**src/rtl/match_cnt_param_if.sv**
```systemverilog
// rtl/match_cnt_param_if.sv - control/data/status bundle for match_cnt_param.
interface match_cnt_param_if #(
  parameter int HALF_W = 2,
  parameter int CNT_W  = 8
);
  logic                  start_i;
  logic                  stop_i;
  logic                  clr_i;
  logic [1:0]            mode_i;
  logic [CNT_W-1:0]      thresh_i;
  logic [2*HALF_W-1:0]   in1;
  logic                  match_o;
  logic [CNT_W-1:0]      equal_cnt;
  logic                  busy_o;
  logic                  done_o;
  logic                  hit_o;
  logic                  ovf_o;
  logic [CNT_W-1:0]      run_len_o;
  logic [CNT_W-1:0]      max_run_o;

  modport master (
    output start_i, stop_i, clr_i, mode_i, thresh_i, in1,
    input  match_o, equal_cnt, busy_o, done_o, hit_o, ovf_o, run_len_o, max_run_o
  );

  modport slave (
    input  start_i, stop_i, clr_i, mode_i, thresh_i, in1,
    output match_o, equal_cnt, busy_o, done_o, hit_o, ovf_o, run_len_o, max_run_o
  );
endinterface

```
**src/rtl/match_cnt_param.sv**
```systemverilog
// rtl/match_cnt_param.sv - half-compare match counter with threshold/done and overflow.
// Optional run-length statistics enabled by MATCH_CNT_RUNLEN_EN.
module match_cnt_param #(
  parameter int HALF_W   = 2,
  parameter int CNT_W    = 8,
  parameter int SATURATE = 0
) (
  input logic              clk_i,
  input logic              rst_ni,
  match_cnt_param_if.slave bus
);
  typedef enum logic [1:0] {S_IDLE, S_COUNT, S_DONE} state_t;

  localparam bit SAT = (SATURATE != 0);

  state_t           r_state;
  logic [CNT_W-1:0] r_cnt;
  logic             r_hit;
  logic             r_ovf;

  logic [HALF_W-1:0] w_hi;
  logic [HALF_W-1:0] w_lo;
  logic              w_match;
  logic              w_cnt_max;
  logic [CNT_W-1:0]  w_cnt_inc;
  logic [CNT_W-1:0]  w_cnt_next;
  logic              w_thresh_hit;

  assign w_hi = bus.in1[2*HALF_W-1:HALF_W];
  assign w_lo = bus.in1[HALF_W-1:0];

  always_comb begin
    w_match = 1'b0;
    case (bus.mode_i)
      2'b00:   w_match = (w_hi == w_lo);
      2'b01:   w_match = (w_hi >  w_lo);
      2'b10:   w_match = (w_hi <  w_lo);
      default: w_match = (w_hi != w_lo);
    endcase
  end

  assign w_cnt_max  = &r_cnt;
  assign w_cnt_inc  = r_cnt + CNT_W'(1);
  assign w_cnt_next = (w_cnt_max && SAT) ? r_cnt : w_cnt_inc;
  // A saturated counter that does not move cannot re-fire the threshold.
  assign w_thresh_hit = w_match && (bus.thresh_i != '0) && !(w_cnt_max && SAT)
                        && (w_cnt_inc == bus.thresh_i);

`ifdef MATCH_CNT_RUNLEN_EN
  logic [CNT_W-1:0] r_run;
  logic [CNT_W-1:0] r_max;
  logic [CNT_W-1:0] w_run_next;
  logic [CNT_W-1:0] w_max_next;

  assign w_run_next = w_match ? ((&r_run) ? r_run : r_run + CNT_W'(1)) : '0;
  assign w_max_next = (w_run_next > r_max) ? w_run_next : r_max;
`endif

  always_ff @(posedge clk_i) begin
    if (!rst_ni) begin
      r_state <= S_IDLE;
      r_cnt   <= '0;
      r_hit   <= 1'b0;
      r_ovf   <= 1'b0;
`ifdef MATCH_CNT_RUNLEN_EN
      r_run   <= '0;
      r_max   <= '0;
`endif
    end else begin
      r_hit <= 1'b0;
      if (bus.clr_i) begin
        r_state <= S_IDLE;
        r_cnt   <= '0;
        r_ovf   <= 1'b0;
`ifdef MATCH_CNT_RUNLEN_EN
        r_run   <= '0;
        r_max   <= '0;
`endif
      end else if (bus.stop_i) begin
        r_state <= S_IDLE;
      end else if (bus.start_i) begin
        // Restart from DONE begins a fresh measurement; resume from IDLE keeps totals.
        if (r_state == S_DONE) begin
          r_cnt <= '0;
          r_ovf <= 1'b0;
`ifdef MATCH_CNT_RUNLEN_EN
          r_run <= '0;
`endif
        end
        r_state <= S_COUNT;
      end else if (r_state == S_COUNT) begin
        if (w_match) begin
          r_cnt <= w_cnt_next;
          if (w_cnt_max) r_ovf <= 1'b1;
          if (w_thresh_hit) begin
            r_state <= S_DONE;
            r_hit   <= 1'b1;
          end
        end
`ifdef MATCH_CNT_RUNLEN_EN
        r_run <= w_run_next;
        r_max <= w_max_next;
`endif
      end
    end
  end

  assign bus.match_o   = w_match;
  assign bus.equal_cnt = r_cnt;
  assign bus.busy_o    = (r_state == S_COUNT);
  assign bus.done_o    = (r_state == S_DONE);
  assign bus.hit_o     = r_hit;
  assign bus.ovf_o     = r_ovf;
`ifdef MATCH_CNT_RUNLEN_EN
  assign bus.run_len_o = r_run;
  assign bus.max_run_o = r_max;
`else
  assign bus.run_len_o = '0;
  assign bus.max_run_o = '0;
`endif
endmodule

```
**src/flat_wrapper.sv**
```systemverilog
// flat-port wrapper written by rule: the top's interface ports become plain ports
module match_cnt_param_flat 
#(
  parameter int HALF_W   = 2,
  parameter int CNT_W    = 8,
  parameter int SATURATE = 0
)
  (clk_i, rst_ni, bus_start_i, bus_stop_i, bus_clr_i, bus_mode_i, bus_thresh_i, bus_in1, bus_match_o, bus_equal_cnt, bus_busy_o, bus_done_o, bus_hit_o, bus_ovf_o, bus_run_len_o, bus_max_run_o);
  match_cnt_param_if #(.HALF_W(HALF_W), .CNT_W(CNT_W)) bus_i ();
  input logic clk_i;
  input logic rst_ni;
  input wire logic [$bits(bus_i.start_i)-1:0] bus_start_i;
  input wire logic [$bits(bus_i.stop_i)-1:0] bus_stop_i;
  input wire logic [$bits(bus_i.clr_i)-1:0] bus_clr_i;
  input wire logic [$bits(bus_i.mode_i)-1:0] bus_mode_i;
  input wire logic [$bits(bus_i.thresh_i)-1:0] bus_thresh_i;
  input wire logic [$bits(bus_i.in1)-1:0] bus_in1;
  output wire logic [$bits(bus_i.match_o)-1:0] bus_match_o;
  output wire logic [$bits(bus_i.equal_cnt)-1:0] bus_equal_cnt;
  output wire logic [$bits(bus_i.busy_o)-1:0] bus_busy_o;
  output wire logic [$bits(bus_i.done_o)-1:0] bus_done_o;
  output wire logic [$bits(bus_i.hit_o)-1:0] bus_hit_o;
  output wire logic [$bits(bus_i.ovf_o)-1:0] bus_ovf_o;
  output wire logic [$bits(bus_i.run_len_o)-1:0] bus_run_len_o;
  output wire logic [$bits(bus_i.max_run_o)-1:0] bus_max_run_o;
  assign bus_i.start_i = bus_start_i;
  assign bus_i.stop_i = bus_stop_i;
  assign bus_i.clr_i = bus_clr_i;
  assign bus_i.mode_i = bus_mode_i;
  assign bus_i.thresh_i = bus_thresh_i;
  assign bus_i.in1 = bus_in1;
  assign bus_match_o = bus_i.match_o;
  assign bus_equal_cnt = bus_i.equal_cnt;
  assign bus_busy_o = bus_i.busy_o;
  assign bus_done_o = bus_i.done_o;
  assign bus_hit_o = bus_i.hit_o;
  assign bus_ovf_o = bus_i.ovf_o;
  assign bus_run_len_o = bus_i.run_len_o;
  assign bus_max_run_o = bus_i.max_run_o;
  match_cnt_param #(.HALF_W(HALF_W), .CNT_W(CNT_W), .SATURATE(SATURATE)) u_core (.clk_i(clk_i), .rst_ni(rst_ni), .bus(bus_i));
endmodule
```
**config.mk**
```make
export PLATFORM = asap7
export DESIGN_NAME = match_cnt_param_flat
export DESIGN_NICKNAME = d
export VERILOG_FILES = /design/src/rtl/match_cnt_param_if.sv /design/src/rtl/match_cnt_param.sv /design/src/flat_wrapper.sv
export SDC_FILE = /design/constraint.sdc
export NUM_CORES = 1
export LEC_CHECK = 0
export BUFFER_PORTS_ARGS = -buffer_cell BUFx3_ASAP7_75t_R
export CORE_AREA = 1 1 8 8.2
export CORNER = BC
export CTS_CLUSTER_DIAMETER = 40
export CTS_CLUSTER_SIZE = 14
export DETAILED_ROUTE_END_ITERATION = 12
export DIE_AREA = 0 0 9 9.2
export PLACE_DENSITY = 0.7
export SYNTH_ARGS = -nofsm -noshare
export SYNTH_HDL_FRONTEND = slang
export SYNTH_SLANG_ARGS = --single-unit
```
**constraint.sdc**
```tcl
# times in ps, capacitances in fF
create_clock -name clk_i -period 360 [get_ports clk_i]
set_input_delay 72 -clock clk_i [delete_from_list [all_inputs] [get_ports clk_i]]
set_output_delay 72 -clock clk_i [all_outputs]
set_load 2 [all_outputs]
```
==> results of run 1 <==
synth_stat cells, types with 2 or more instances:
cell                   n
AND2x2_ASAP7_75t_R    12
XOR2x2_ASAP7_75t_R     6
INVx1_ASAP7_75t_R     20
BUFx2_ASAP7_75t_R     16
AND5x1_ASAP7_75t_R     3
OA211x2_ASAP7_75t_R    7
NOR2x1_ASAP7_75t_R     7
AO22x1_ASAP7_75t_R     4
OA21x2_ASAP7_75t_R    12
AO21x1_ASAP7_75t_R     5
OR4x1_ASAP7_75t_R      2
DFFHQNx1_ASAP7_75t_R  12
OR3x1_ASAP7_75t_R      4
NAND2x1_ASAP7_75t_R    3
XNOR2x2_ASAP7_75t_R    4
BUFx6f_ASAP7_75t_R     2
AND3x1_ASAP7_75t_R    18
power breakdown:
part / internal, mW / leakage (nW) / switching, mW
logic: 0.0136 / 11.0 / 0.0135
registers: 0.0503 / 1.98 / 0.000143
clock network: 0.0113 / 0.130 / 0.0163
worst paths after layout:
check                                             start           endpoint  cells after the start
worst min register to register         u_core.bus.ovf_o   u_core.bus.ovf_o                      1
worst min-delay path                   u_core.bus.ovf_o   u_core.bus.ovf_o                      1
worst max register to register  u_core.bus.equal_cnt[0]  u_core.r_state[1]                      6
worst max-delay path                         bus_in1[3]        bus_match_o                      6
through the flow:
stage / cells / hold WS (ps) / setup slack (ps)
6_report: 233 / 40.5 / 94.2
5_1_grt: 233 / 41.7 / 90.3
4_1_cts: 233 / 41.0 / 94.5
3_5_place_dp: 230 / 40.8 / 94.5
3_3_place_gp: 230 / 40.2 / 96.6
2_1_floorplan: 165 / 38.9 / 127
placed cells by master, fill, tap and decap left out, types with 2 or more instances in the layout:
master | Yosys | routed
AO21x1_ASAP7_75t_R | 5 | 5
OA211x2_ASAP7_75t_R | 7 | 7
OR4x1_ASAP7_75t_R | 2 | 2
DFFHQNx1_ASAP7_75t_R | 12 | 12
BUFx2_ASAP7_75t_R | 16 | 3
BUFx3_ASAP7_75t_R | 0 | 31
TIELOx1_ASAP7_75t_R | 1 | 16
AND3x1_ASAP7_75t_R | 18 | 18
XNOR2x2_ASAP7_75t_R | 4 | 4
OA21x2_ASAP7_75t_R | 12 | 12
AND5x1_ASAP7_75t_R | 3 | 3
OR3x1_ASAP7_75t_R | 4 | 4
INVx1_ASAP7_75t_R | 20 | 20
XOR2x2_ASAP7_75t_R | 6 | 6
NOR2x1_ASAP7_75t_R | 7 | 7
NAND2x1_ASAP7_75t_R | 3 | 3
AO22x1_ASAP7_75t_R | 4 | 4
AND2x2_ASAP7_75t_R | 12 | 12
metal layers:
metal | vias up | wire length [um]
M1 | 546 | -
M2 | 662 | 125
M3 | 81 | 155
M4 | 32 | 30
M5 | 0 | 25
M6 | 0 | 0
M7 | - | 0
flip-flops by register name, indices dropped and copies added (netlist names):
register              count
u_core.bus.equal_cnt      8
u_core.bus.hit_o          1
u_core.bus.ovf_o          1
u_core.r_state            2
cell families after synthesis:
kind of cell           share of synthesized area [%]
AO/OA/AOI/OAI                                   23.8
XOR/XNOR                                        10.7
flip-flops                                      21.1
AND/OR/NAND/NOR                                 30.2
buffers and inverters                           14.0
other                                          0.263
final cells by class:
type                       count  area [um^2]
clock buffer                   3        0.219
fill                         269         28.6
inverter                      20        0.875
multi-input combinational     99         10.7
sequential                    12         3.50
tap                           52         1.52
tie                           16        0.700
timing repair buffer          31         2.71
==> metrics.txt, run 1 <==
# TYPE chip_impl_metric gauge
chip_impl_metric{name="netlist_instances",unit=""} 150
chip_impl_metric{name="antenna_nets_post_route",unit=""} 0
chip_impl_metric{name="globalRouteOverflowTotal",unit=""} 0
chip_impl_metric{name="synth.cell_area",unit="um^2"} 16.6
chip_impl_metric{name="timing.reg2reg.setup_slack",unit="ps"} 130
chip_impl_metric{name="fp.coreArea",unit="um^2"} 48.9
chip_impl_metric{name="detail_route.wl_per_cell",unit="um"} 1.45
chip_impl_info{name="synthFlopType",value="DFFHQNx1_ASAP7_75t_R"} 1
chip_impl_metric{name="worst_skew_pair.late_latency",unit="ps"} 30
chip_impl_metric{name="via_count",unit=""} 1321
chip_impl_info{name="critical-path-top-delay-family",value="simple AND/OR/NAND/NOR gates"} 1
chip_impl_metric{name="pwr_density_cell",unit="mW/mm^2"} 5180
chip_impl_metric{name="drive_gt1_share",unit="%"} 44.2
chip_impl_metric{name="maxCapViolCount",unit=""} 0
chip_impl_info{name="timing_worst_setup_path_type",value="input port to primary output"} 1
chip_impl_metric{name="total_placed_instance_area",unit="um^2"} 20.0
chip_impl_metric{name="worst_ep_arrival_time",unit="ps"} 194
chip_impl_metric{name="post_cts_resized",unit=""} 0
chip_impl_metric{name="report.final.hold_viol_count",unit=""} 0
chip_impl_metric{name="final_area",unit="um^2"} 20.3
chip_impl_metric{name="final_core_util",unit="%"} 41.4
chip_impl_metric{name="die_w",unit="um"} 9
chip_impl_info{name="worstSetupEndpointType",value="primary output"} 1
chip_impl_metric{name="grt_first_pass_wirelength",unit="um"} 543
chip_impl_metric{name="final_min_period_over_clock_period",unit="%"} 73.8
chip_impl_metric{name="via_per_inst",unit=""} 5.67
chip_impl_metric{name="synth-seq-cells",unit=""} 12
chip_impl_metric{name="m4_demand_to_capacity_share_in_global_routing",unit="%"} 1.94
chip_impl_metric{name="achievable-frequency",unit="MHz"} 3760
chip_impl_metric{name="drt-pass1-iter-count",unit=""} 2
chip_impl_metric{name="setup_violations",unit=""} 0
chip_impl_metric{name="power.total",unit="mW"} 0.105
chip_impl_metric{name="timing.critical_path.slowest_cell_delay",unit="ps"} 27
chip_impl_metric{name="ioPinCount",unit=""} 48
chip_impl_metric{name="tritoncts.num_buffers",unit=""} 3
chip_impl_metric{name="number_of_global_route_vias_before_repair",unit=""} 1311
chip_impl_metric{name="power_leakage",unit="nW"} 13.1
chip_impl_info{name="critical_path.startpoint_type",value="input port"} 1
chip_impl_metric{name="final-max-slew-violation-count",unit=""} 0
chip_impl_metric{name="groute.layer.m2.usage",unit="%"} 10.6
chip_impl_info{name="slowest_stage",value="OR3x1_ASAP7_75t_R"} 1
chip_impl_info{name="synth_area_leader",value="DFFHQNx1_ASAP7_75t_R"} 1
chip_impl_metric{name="synth_top_area_share",unit="%"} 21.1
chip_impl_metric{name="ctsLongestPathBuffers",unit=""} 2
chip_impl_info{name="hold_path_class",value="flip-flop to flip-flop"} 1
chip_impl_metric{name="timing.critical_path.buf_inv",unit=""} 2
chip_impl_metric{name="crit_path_max_fanout",unit=""} 4
chip_impl_info{name="rsz0062_at_grt",value="no"} 1
chip_impl_metric{name="ant_diodes",unit=""} 0
chip_impl_metric{name="first_iter_violations",unit=""} 39
chip_impl_info{name="tritoncts",value="done"} 1
chip_impl_info{name="grt.busiest_layer",value="M2"} 1
chip_impl_metric{name="post_synth.cell_area_avg",unit="um^2"} 0.111
chip_impl_metric{name="synthArstFlopShare",unit="%"} 0
chip_impl_metric{name="port-buffer-count",unit=""} 31
chip_impl_metric{name="number_of_warnings_reported_in_the_yosys_synthesis_log",unit=""} 1
chip_impl_metric{name="area_delta_synth_final",unit="%"} 21.9
chip_impl_metric{name="totalNegativeSetupSlack",unit="ps"} 0
chip_impl_metric{name="max_slew_margin",unit="%"} 82.7
chip_impl_metric{name="place.detailed.hpwl",unit="um"} 273
chip_impl_metric{name="rows",unit=""} 26
chip_impl_info{name="crit_path_cell_trace",value="BUFx3 > XOR2x2 > NOR3x1 > AO22x1 > OR3x1 > BUFx3"} 1
chip_impl_metric{name="global_route.usage.total",unit="%"} 5.18
chip_impl_metric{name="hold_buffers",unit=""} 0
chip_impl_metric{name="die_height",unit="um"} 9.20
chip_impl_info{name="ys_top_cells_by_area",value="DFFHQNx1_ASAP7_75t_R 21%, AND3x1_ASAP7_75t_R 9.5%, OA21x2_ASAP7_75t_R 7.4%"} 1
chip_impl_metric{name="clock-skew-final",unit="ps"} 1.57
chip_impl_metric{name="synthDistinctLibCells",unit=""} 30
chip_impl_metric{name="clkSlewWorstSetupHoldPaths",unit="ps"} 16
chip_impl_metric{name="power.ir.vdd_worst",unit="mV"} 1.13
chip_impl_metric{name="synth.yosys.seq_area_share",unit="%"} 21.1
chip_impl_metric{name="dieArea",unit="um^2"} 82.8
chip_impl_info{name="clk_root_buffer_cell",value="BUFx2_ASAP7_75t_R"} 1
chip_impl_metric{name="cts_max_level",unit=""} 1
chip_impl_metric{name="grt_start_max_net_pins",unit=""} 10
chip_impl_info{name="worst_path_most_repeated_cell",value="BUFx3_ASAP7_75t_R"} 1
chip_impl_info{name="run_status",value="complete, no violations"} 1
chip_impl_metric{name="cts_sinks",unit=""} 12
chip_impl_metric{name="grt_use_m3",unit="%"} 9.76
chip_impl_metric{name="worst-slew-pin-transition",unit="ps"} 55.4
chip_impl_metric{name="drcViolationCount",unit=""} 0
chip_impl_metric{name="globalplace.congestion",unit=""} 0.481
chip_impl_metric{name="routed_wl",unit="um"} 337
chip_impl_metric{name="post_cts_setup_buffer_count",unit=""} 0
chip_impl_metric{name="effective_utilization_at_floorplan",unit="%"} 34.0
chip_impl_metric{name="timing.critical_path.required",unit="ps"} 288
chip_impl_metric{name="finalWorstPathRequiredPeriod",unit="ps"} 266
chip_impl_metric{name="finish.net_count",unit=""} 202
No activity file was read; power rests on OpenSTA's default activity.
==> run 2: changes to the inputs <==
--- a/config.mk
+++ b/config.mk
@@ -12,7 +12,7 @@
 export CTS_CLUSTER_SIZE = 14
 export DETAILED_ROUTE_END_ITERATION = 12
 export DIE_AREA = 0 0 9 9.2
-export PLACE_DENSITY = 0.7
+export PLACE_DENSITY = 0.72
 export SYNTH_ARGS = -nofsm -noshare
 export SYNTH_HDL_FRONTEND = slang
 export SYNTH_SLANG_ARGS = --single-unit
==> constraint.sdc (replaced) <==
# times in ps, capacitances in fF
create_clock -name clk_i -period 210 [get_ports clk_i]
set_input_delay 42 -clock clk_i [delete_from_list [all_inputs] [get_ports clk_i]]
set_output_delay 42 -clock clk_i [all_outputs]
set_load 2 [all_outputs]
==> run 2 against run 1 <==
Clock power increased by 70%. Critical path type unchanged. Global-route usage increased by 0.17 points. Die area unchanged. Sequential share of layout area decreased by 0.65 points. Count of clock-buffer cells in the layout unchanged. Routed wire length increased by 1.2%. Largest cell class unchanged.
==> metrics.txt, run 2 (synthesis gave the netlist of run 1 again) <==
# TYPE chip_impl_metric gauge
chip_impl_info{name="hold_path_class",value="input port to flip-flop"} 1
chip_impl_metric{name="globalplace.congestion",unit=""} 0.488
chip_impl_metric{name="layout.area.seq",unit="um^2"} 3.50
chip_impl_metric{name="worst_slack",unit="ps"} 8.07
chip_impl_metric{name="pwr_density_cell",unit="mW/mm^2"} 8600
chip_impl_metric{name="hold_buffers",unit=""} 0
chip_impl_metric{name="fillerInstances",unit=""} 278
chip_impl_metric{name="hold_critical_path_depth",unit=""} 3
chip_impl_metric{name="fp.coreArea",unit="um^2"} 48.9
chip_impl_info{name="tritoncts",value="done"} 1
chip_impl_metric{name="ant_diodes",unit=""} 0
chip_impl_info{name="run_status",value="complete, no violations"} 1
chip_impl_metric{name="ioPinCount",unit=""} 48
chip_impl_metric{name="cts_sinks",unit=""} 12
chip_impl_metric{name="final-max-slew-violation-count",unit=""} 0
chip_impl_metric{name="multiInputGateArea",unit="um^2"} 10.7
chip_impl_metric{name="achievable-frequency",unit="MHz"} 4950
chip_impl_info{name="critical_path.startpoint_type",value="input port"} 1
chip_impl_info{name="timing_worst_setup_path_type",value="input port to primary output"} 1
chip_impl_metric{name="power_leakage",unit="nW"} 14.4
chip_impl_info{name="worstHoldStart",value="rst_ni"} 1
chip_impl_metric{name="worst_ep_arrival_time",unit="ps"} 160
chip_impl_metric{name="die_height",unit="um"} 9.20
chip_impl_info{name="crit-reg2reg-launch",value="u_core.bus.equal_cnt[0]"} 1
chip_impl_metric{name="die_w",unit="um"} 9
chip_impl_metric{name="grt_first_pass_wirelength",unit="um"} 568
chip_impl_metric{name="globalRouteOverflowTotal",unit=""} 0
chip_impl_metric{name="m4WireLength",unit="um"} 35
chip_impl_metric{name="dpl_worst_slack",unit="ps"} 3.31
chip_impl_metric{name="drive_gt1_share",unit="%"} 46.8
chip_impl_metric{name="totalNegativeSetupSlack",unit="ps"} 0
chip_impl_metric{name="r2r_cell_count",unit=""} 6
chip_impl_metric{name="post_cts_setup_buffer_count",unit=""} 0
chip_impl_metric{name="power.ir.vdd_worst",unit="mV"} 1.88
chip_impl_metric{name="worst_skew_pair.late_latency",unit="ps"} 30
chip_impl_metric{name="port-buffer-count",unit=""} 31
chip_impl_metric{name="largest_reg_flops",unit=""} 8
chip_impl_metric{name="via_per_inst",unit=""} 5.55
chip_impl_metric{name="cts_max_level",unit=""} 1
chip_impl_metric{name="clkSlewWorstSetupHoldPaths",unit="ps"} 15
chip_impl_metric{name="place.detailed.hpwl",unit="um"} 289
chip_impl_metric{name="drt-pass1-iter-count",unit=""} 2
chip_impl_info{name="worstSetupEndpointType",value="primary output"} 1
chip_impl_metric{name="post_cts_resized",unit=""} 0
chip_impl_metric{name="number_of_global_route_vias_before_repair",unit=""} 1359
chip_impl_metric{name="grt_start_max_net_pins",unit=""} 10
chip_impl_metric{name="routed_wl",unit="um"} 341
chip_impl_metric{name="worst-slew-pin-transition",unit="ps"} 47.5
chip_impl_info{name="clk_root_buffer_cell",value="BUFx2_ASAP7_75t_R"} 1
chip_impl_metric{name="timing.reg2reg.setup_slack",unit="ps"} 12
chip_impl_metric{name="effective_utilization_at_floorplan",unit="%"} 34.0
chip_impl_metric{name="report.final.hold_viol_count",unit=""} 0
chip_impl_metric{name="timing.critical_path.required",unit="ps"} 168
chip_impl_metric{name="final_min_period_over_clock_period",unit="%"} 96.2
chip_impl_metric{name="ctsLongestPathBuffers",unit=""} 2
chip_impl_info{name="rsz0062_at_grt",value="no"} 1
chip_impl_info{name="layout_commonest_cell",value="BUFx3_ASAP7_75t_R"} 1
chip_impl_metric{name="tritoncts.num_buffers",unit=""} 3
chip_impl_metric{name="setup_violations",unit=""} 0
chip_impl_metric{name="wl_m3",unit="um"} 154
chip_impl_metric{name="detail_route.wl_per_cell",unit="um"} 1.41
chip_impl_metric{name="maxCapViolCount",unit=""} 0
chip_impl_metric{name="area_delta_synth_final",unit="%"} 26.7
chip_impl_metric{name="global_route.usage.total",unit="%"} 5.35
chip_impl_info{name="hold-path-endpoint",value="u_core.bus.ovf_o"} 1
chip_impl_metric{name="clock-skew-final",unit="ps"} 1.89
chip_impl_info{name="worstReg2RegEnd",value="u_core.r_state[1]"} 1
chip_impl_metric{name="first_iter_violations",unit=""} 18
chip_impl_metric{name="worst_hold_slack",unit="ps"} 24.9
chip_impl_metric{name="via_count",unit=""} 1343
chip_impl_metric{name="finish.net_count",unit=""} 211
chip_impl_metric{name="antenna_nets_post_route",unit=""} 0
chip_impl_metric{name="rows",unit=""} 26
chip_impl_metric{name="max_slew_margin",unit="%"} 85.2
chip_impl_metric{name="dieArea",unit="um^2"} 82.8
chip_impl_metric{name="drcViolationCount",unit=""} 0
chip_impl_metric{name="crit_path_max_fanout",unit=""} 4
chip_impl_info{name="layout_common_cells",value="40 x BUFx3_ASAP7_75t_R, 20 x INVx1_ASAP7_75t_R, 18 x AND3x1_ASAP7_75t_R"} 1
chip_impl_metric{name="m2Wirelength",unit="um"} 128
chip_impl_metric{name="finalWorstPathRequiredPeriod",unit="ps"} 202
run 2: changes by cell type in the layout (fill, tap and decap cells not counted), sizes merged:
cell  delta
BUF      +9
run 2: critical path, stage by stage:
cell and delay (ps):
BUFx3_ASAP7_75t_R 12, XOR2x2_ASAP7_75t_R 25, NOR3x1_ASAP7_75t_R 12, AO22x1_ASAP7_75t_R 27
OR3x1_ASAP7_75t_R 25, BUFx3_ASAP7_75t_R 16
run 2: cell type report:
class	instances	area share [%]
well taps	52	7.20
repair buffers	40	16.6
multi-input cells	99	51.0
flip-flops and latches	12	16.6
clock buffers	3	1.04
tie cells	16	3.32
inverters	20	4.16
run 2: worst max path at each step:
stage	start	end	slack (ps)	cells after the start
finish	bus_in1[3]	bus_match_o	8	6
global route	bus_in1[3]	bus_match_o	4	6
CTS	bus_in1[3]	bus_match_o	8	6
detailed placement	bus_in1[1]	u_core.r_state[1]	3	7
global placement	bus_in1[3]	u_core.r_state[1]	6	7
floorplan	u_core.bus.equal_cnt[0]	u_core.r_state[1]	-3	7
run 2: metrics by stage:
step,instances,utilization [%],instance area [um^2],power [mW]
after detailed placement,239,42.6,20.8,0.137
after floorplan,165,-,17.3,0.124
after global routing,242,43.1,21.1,0.187
after CTS,242,43.1,21.1,0.182
after global placement,239,42.6,20.8,0.137
final,242,43.1,21.1,0.181
run 2: layer usage:
metal	vias to the layer above	share of wire, %	GRT usage [%]
M6	0	0	0
M3	80	45	10.1
M1	564	-	-
M2	663	38	10.7
M4	36	10	3.06
M5	0	6.7	2.34
M7	-	0	0
run 2: power breakdown:
group | switching, mW | internal [mW] | total, mW | leakage, nW
logic | 0.0234 | 0.0243 | 0.0477 | 12.3
clock network | 0.0275 | 0.0193 | 0.0468 | 0.130
registers | 0.000211 | 0.0862 | 0.0864 | 1.98
==> run 3: changes to the inputs <==
--- a/config.mk
+++ b/config.mk
@@ -12,7 +12,9 @@
 export CTS_CLUSTER_SIZE = 14
 export DETAILED_ROUTE_END_ITERATION = 12
 export DIE_AREA = 0 0 9 9.2
+export GPL_ROUTABILITY_DRIVEN = 1
 export PLACE_DENSITY = 0.72
+export REMOVE_ABC_BUFFERS = 1
 export SYNTH_ARGS = -nofsm -noshare
 export SYNTH_HDL_FRONTEND = slang
 export SYNTH_SLANG_ARGS = --single-unit
==> run 3 against run 2 <==
Register-to-register slack worse by 2 ps. Design area is 0.55% higher. Clock skew is 0.70 ps higher. Sequential power hardly changed. Clock power is 30% higher. Sequential share of layout area is 0.092 points lower. Count of clock-buffer cells in the layout is 1 higher. Cell count is 0.41% higher. Largest power group unchanged.
==> metrics.txt, run 3 (synthesis gave the netlist of run 1 again) <==
# TYPE chip_impl_metric gauge
chip_impl_metric{name="dieArea",unit="um^2"} 82.8
chip_impl_metric{name="largest_reg_flops",unit=""} 8
chip_impl_metric{name="power_switching_share",unit="%"} 27.5
chip_impl_metric{name="power.total",unit="mW"} 0.195
chip_impl_metric{name="timing.critical_path.slowest_cell_delay",unit="ps"} 27
chip_impl_info{name="rsz0062_at_grt",value="no"} 1
chip_impl_metric{name="final_min_period_over_clock_period",unit="%"} 96.4
chip_impl_metric{name="first_iter_violations",unit=""} 38
chip_impl_metric{name="achievable-frequency",unit="MHz"} 4940
chip_impl_metric{name="timing.critical_path.required",unit="ps"} 168
chip_impl_metric{name="die_height",unit="um"} 9.20
chip_impl_metric{name="cts_max_level",unit=""} 1
chip_impl_info{name="top_signal_layer_used",value="M5"} 1
chip_impl_metric{name="worst_skew_pair.late_latency",unit="ps"} 31
chip_impl_metric{name="report.final.hold_viol_count",unit=""} 0
chip_impl_metric{name="worst-slew-pin-transition",unit="ps"} 48.3
chip_impl_info{name="hold_path_class",value="input port to flip-flop"} 1
chip_impl_metric{name="m2Wirelength",unit="um"} 128
chip_impl_info{name="run_status",value="complete, no violations"} 1
chip_impl_metric{name="crit_path_max_fanout",unit=""} 4
chip_impl_metric{name="ant_diodes",unit=""} 0
chip_impl_metric{name="worst_ep_arrival_time",unit="ps"} 160
chip_impl_metric{name="tritoncts.num_buffers",unit=""} 3
chip_impl_metric{name="totalNegativeSetupSlack",unit="ps"} 0
chip_impl_metric{name="worst_hold_slack",unit="ps"} 24.3
chip_impl_metric{name="port-buffer-count",unit=""} 31
chip_impl_metric{name="power_leakage",unit="nW"} 14.5
chip_impl_metric{name="switchingPower",unit="mW"} 0.0536
chip_impl_metric{name="cell_internal_pwr",unit="mW"} 0.141
chip_impl_metric{name="count_of_non_filler_cells_in_the_finished_layout",unit=""} 243
chip_impl_metric{name="place.detailed.hpwl",unit="um"} 289
chip_impl_metric{name="post_cts_setup_buffer_count",unit=""} 0
chip_impl_metric{name="rows",unit=""} 26
chip_impl_metric{name="comb_power_share",unit="%"} 24.5
chip_impl_metric{name="drive_gt1_share",unit="%"} 47.1
chip_impl_metric{name="grt_first_pass_wirelength",unit="um"} 550
chip_impl_metric{name="total_placed_instance_area",unit="um^2"} 20.8
chip_impl_metric{name="clock-skew-final",unit="ps"} 2.59
chip_impl_metric{name="share_seq_of_total_power",unit="%"} 44.3
chip_impl_metric{name="drt-pass1-iter-count",unit=""} 3
chip_impl_metric{name="final_area",unit="um^2"} 21.2
chip_impl_metric{name="number_of_global_route_vias_before_repair",unit=""} 1307
chip_impl_metric{name="drcViolationCount",unit=""} 0
chip_impl_metric{name="area_delta_synth_final",unit="%"} 27.4
chip_impl_info{name="worst_path_most_repeated_cell",value="BUFx3_ASAP7_75t_R"} 1
chip_impl_metric{name="ctsLongestPathBuffers",unit=""} 2
chip_impl_metric{name="routed_wl",unit="um"} 345
chip_impl_info{name="crit_path_cell_trace",value="BUFx3 > XOR2x2 > NOR3x1 > AO22x1 > OR3x1 > BUFx3"} 1
chip_impl_metric{name="hold_buffers",unit=""} 0
chip_impl_metric{name="cts_sinks",unit=""} 12
chip_impl_metric{name="via_per_inst",unit=""} 5.76
chip_impl_metric{name="m4WireLength",unit="um"} 37
chip_impl_metric{name="globalRouteOverflowTotal",unit=""} 0
chip_impl_metric{name="antenna_nets_post_route",unit=""} 0
chip_impl_info{name="layout_commonest_cell",value="BUFx3_ASAP7_75t_R"} 1
chip_impl_metric{name="die_w",unit="um"} 9
chip_impl_metric{name="fp.coreArea",unit="um^2"} 48.9
chip_impl_metric{name="maxCapViolCount",unit=""} 0
chip_impl_metric{name="pwr_density_cell",unit="mW/mm^2"} 9200
chip_impl_metric{name="ioPinCount",unit=""} 48
chip_impl_metric{name="global_route.usage.total",unit="%"} 5.29
chip_impl_info{name="timing_worst_setup_path_type",value="input port to primary output"} 1
chip_impl_metric{name="setup_violations",unit=""} 0
chip_impl_metric{name="clkSlewWorstSetupHoldPaths",unit="ps"} 16
chip_impl_info{name="tritoncts",value="done"} 1
chip_impl_metric{name="finish.net_count",unit=""} 211
chip_impl_metric{name="final-max-slew-violation-count",unit=""} 0
chip_impl_info{name="clk_root_buffer_cell",value="BUFx2_ASAP7_75t_R"} 1
chip_impl_info{name="slowest_stage",value="AO22x1_ASAP7_75t_R"} 1
chip_impl_info{name="worstSetupEndpointType",value="primary output"} 1
chip_impl_metric{name="via_count",unit=""} 1399
chip_impl_metric{name="power.ir.vdd_worst",unit="mV"} 2.08
chip_impl_metric{name="effective_utilization_at_floorplan",unit="%"} 34.0
chip_impl_metric{name="clkPwrFrac",unit="%"} 31.2
chip_impl_metric{name="globalplace.congestion",unit=""} 0.485
chip_impl_info{name="layout_common_cells",value="40 x BUFx3_ASAP7_75t_R, 20 x INVx1_ASAP7_75t_R, 18 x AND3x1_ASAP7_75t_R"} 1
chip_impl_metric{name="max_slew_margin",unit="%"} 84.9
chip_impl_metric{name="wl_m3",unit="um"} 152
chip_impl_metric{name="detail_route.wl_per_cell",unit="um"} 1.42
chip_impl_metric{name="grt_start_max_net_pins",unit=""} 10
chip_impl_info{name="critical_path.startpoint_type",value="input port"} 1
chip_impl_metric{name="finalWorstPathRequiredPeriod",unit="ps"} 202
chip_impl_metric{name="post_cts_resized",unit=""} 0
chip_impl_metric{name="dpl.cell_count",unit=""} 239
## run 3: final timing paths
path | to | slack [ps] | cells past startpoint | start
min reg2reg | u_core.bus.ovf_o | 41 | 1 | u_core.bus.ovf_o
max | bus_match_o | 8 | 6 | bus_in1[3]
max reg2reg | u_core.r_state[1] | 10 | 6 | u_core.bus.equal_cnt[2]
min | u_core.bus.ovf_o | 24 | 3 | rst_ni
## run 3: power groups by stage
stage / combinational (mW) / sequential (mW) / clock (mW)
2_1_floorplan: 0.0278 / 0.0895 / 0
3_3_place_gp: 0.0475 / 0.0895 / 0
3_5_place_dp: 0.0475 / 0.0895 / 0
4_1_cts: 0.0476 / 0.0862 / 0.0621
5_1_grt: 0.0499 / 0.0862 / 0.0643
6_report: 0.0477 / 0.0863 / 0.0607
## run 3: critical path: cells and delay by family
family	cells	cell delay, ps
AND/OR/NAND/NOR	2	38
buffers and inverters	2	28
AO/OA/AOI/OAI	1	27
XOR/XNOR	1	25
## run 3: final cells by class
type | instances | area, um^2
Sequential cell | 12 | 3.50
Clock buffer | 4 | 0.335
Inverter | 20 | 0.875
Multi-Input combinational cell | 99 | 10.7
Tap cell | 52 | 1.52
Tie cell | 16 | 0.700
Timing Repair Buffer | 40 | 3.50
Fill cell | 275 | 27.7
## run 3: layer usage
metal	vias to the layer above	track usage [%]
M7	-	0
M6	0	0
M5	0	2.85
M4	29	2.24
M3	100	9.20
M2	705	11.8
M1	565	-
## run 3: per-stage QoR
step,setup slack (ps),utilization (%)
floorplan,-12.3,-
global placement,5.69,42.6
detailed placement,4.24,42.6
CTS,7.00,43.3
global route,4.23,43.3
finish,7.61,43.3
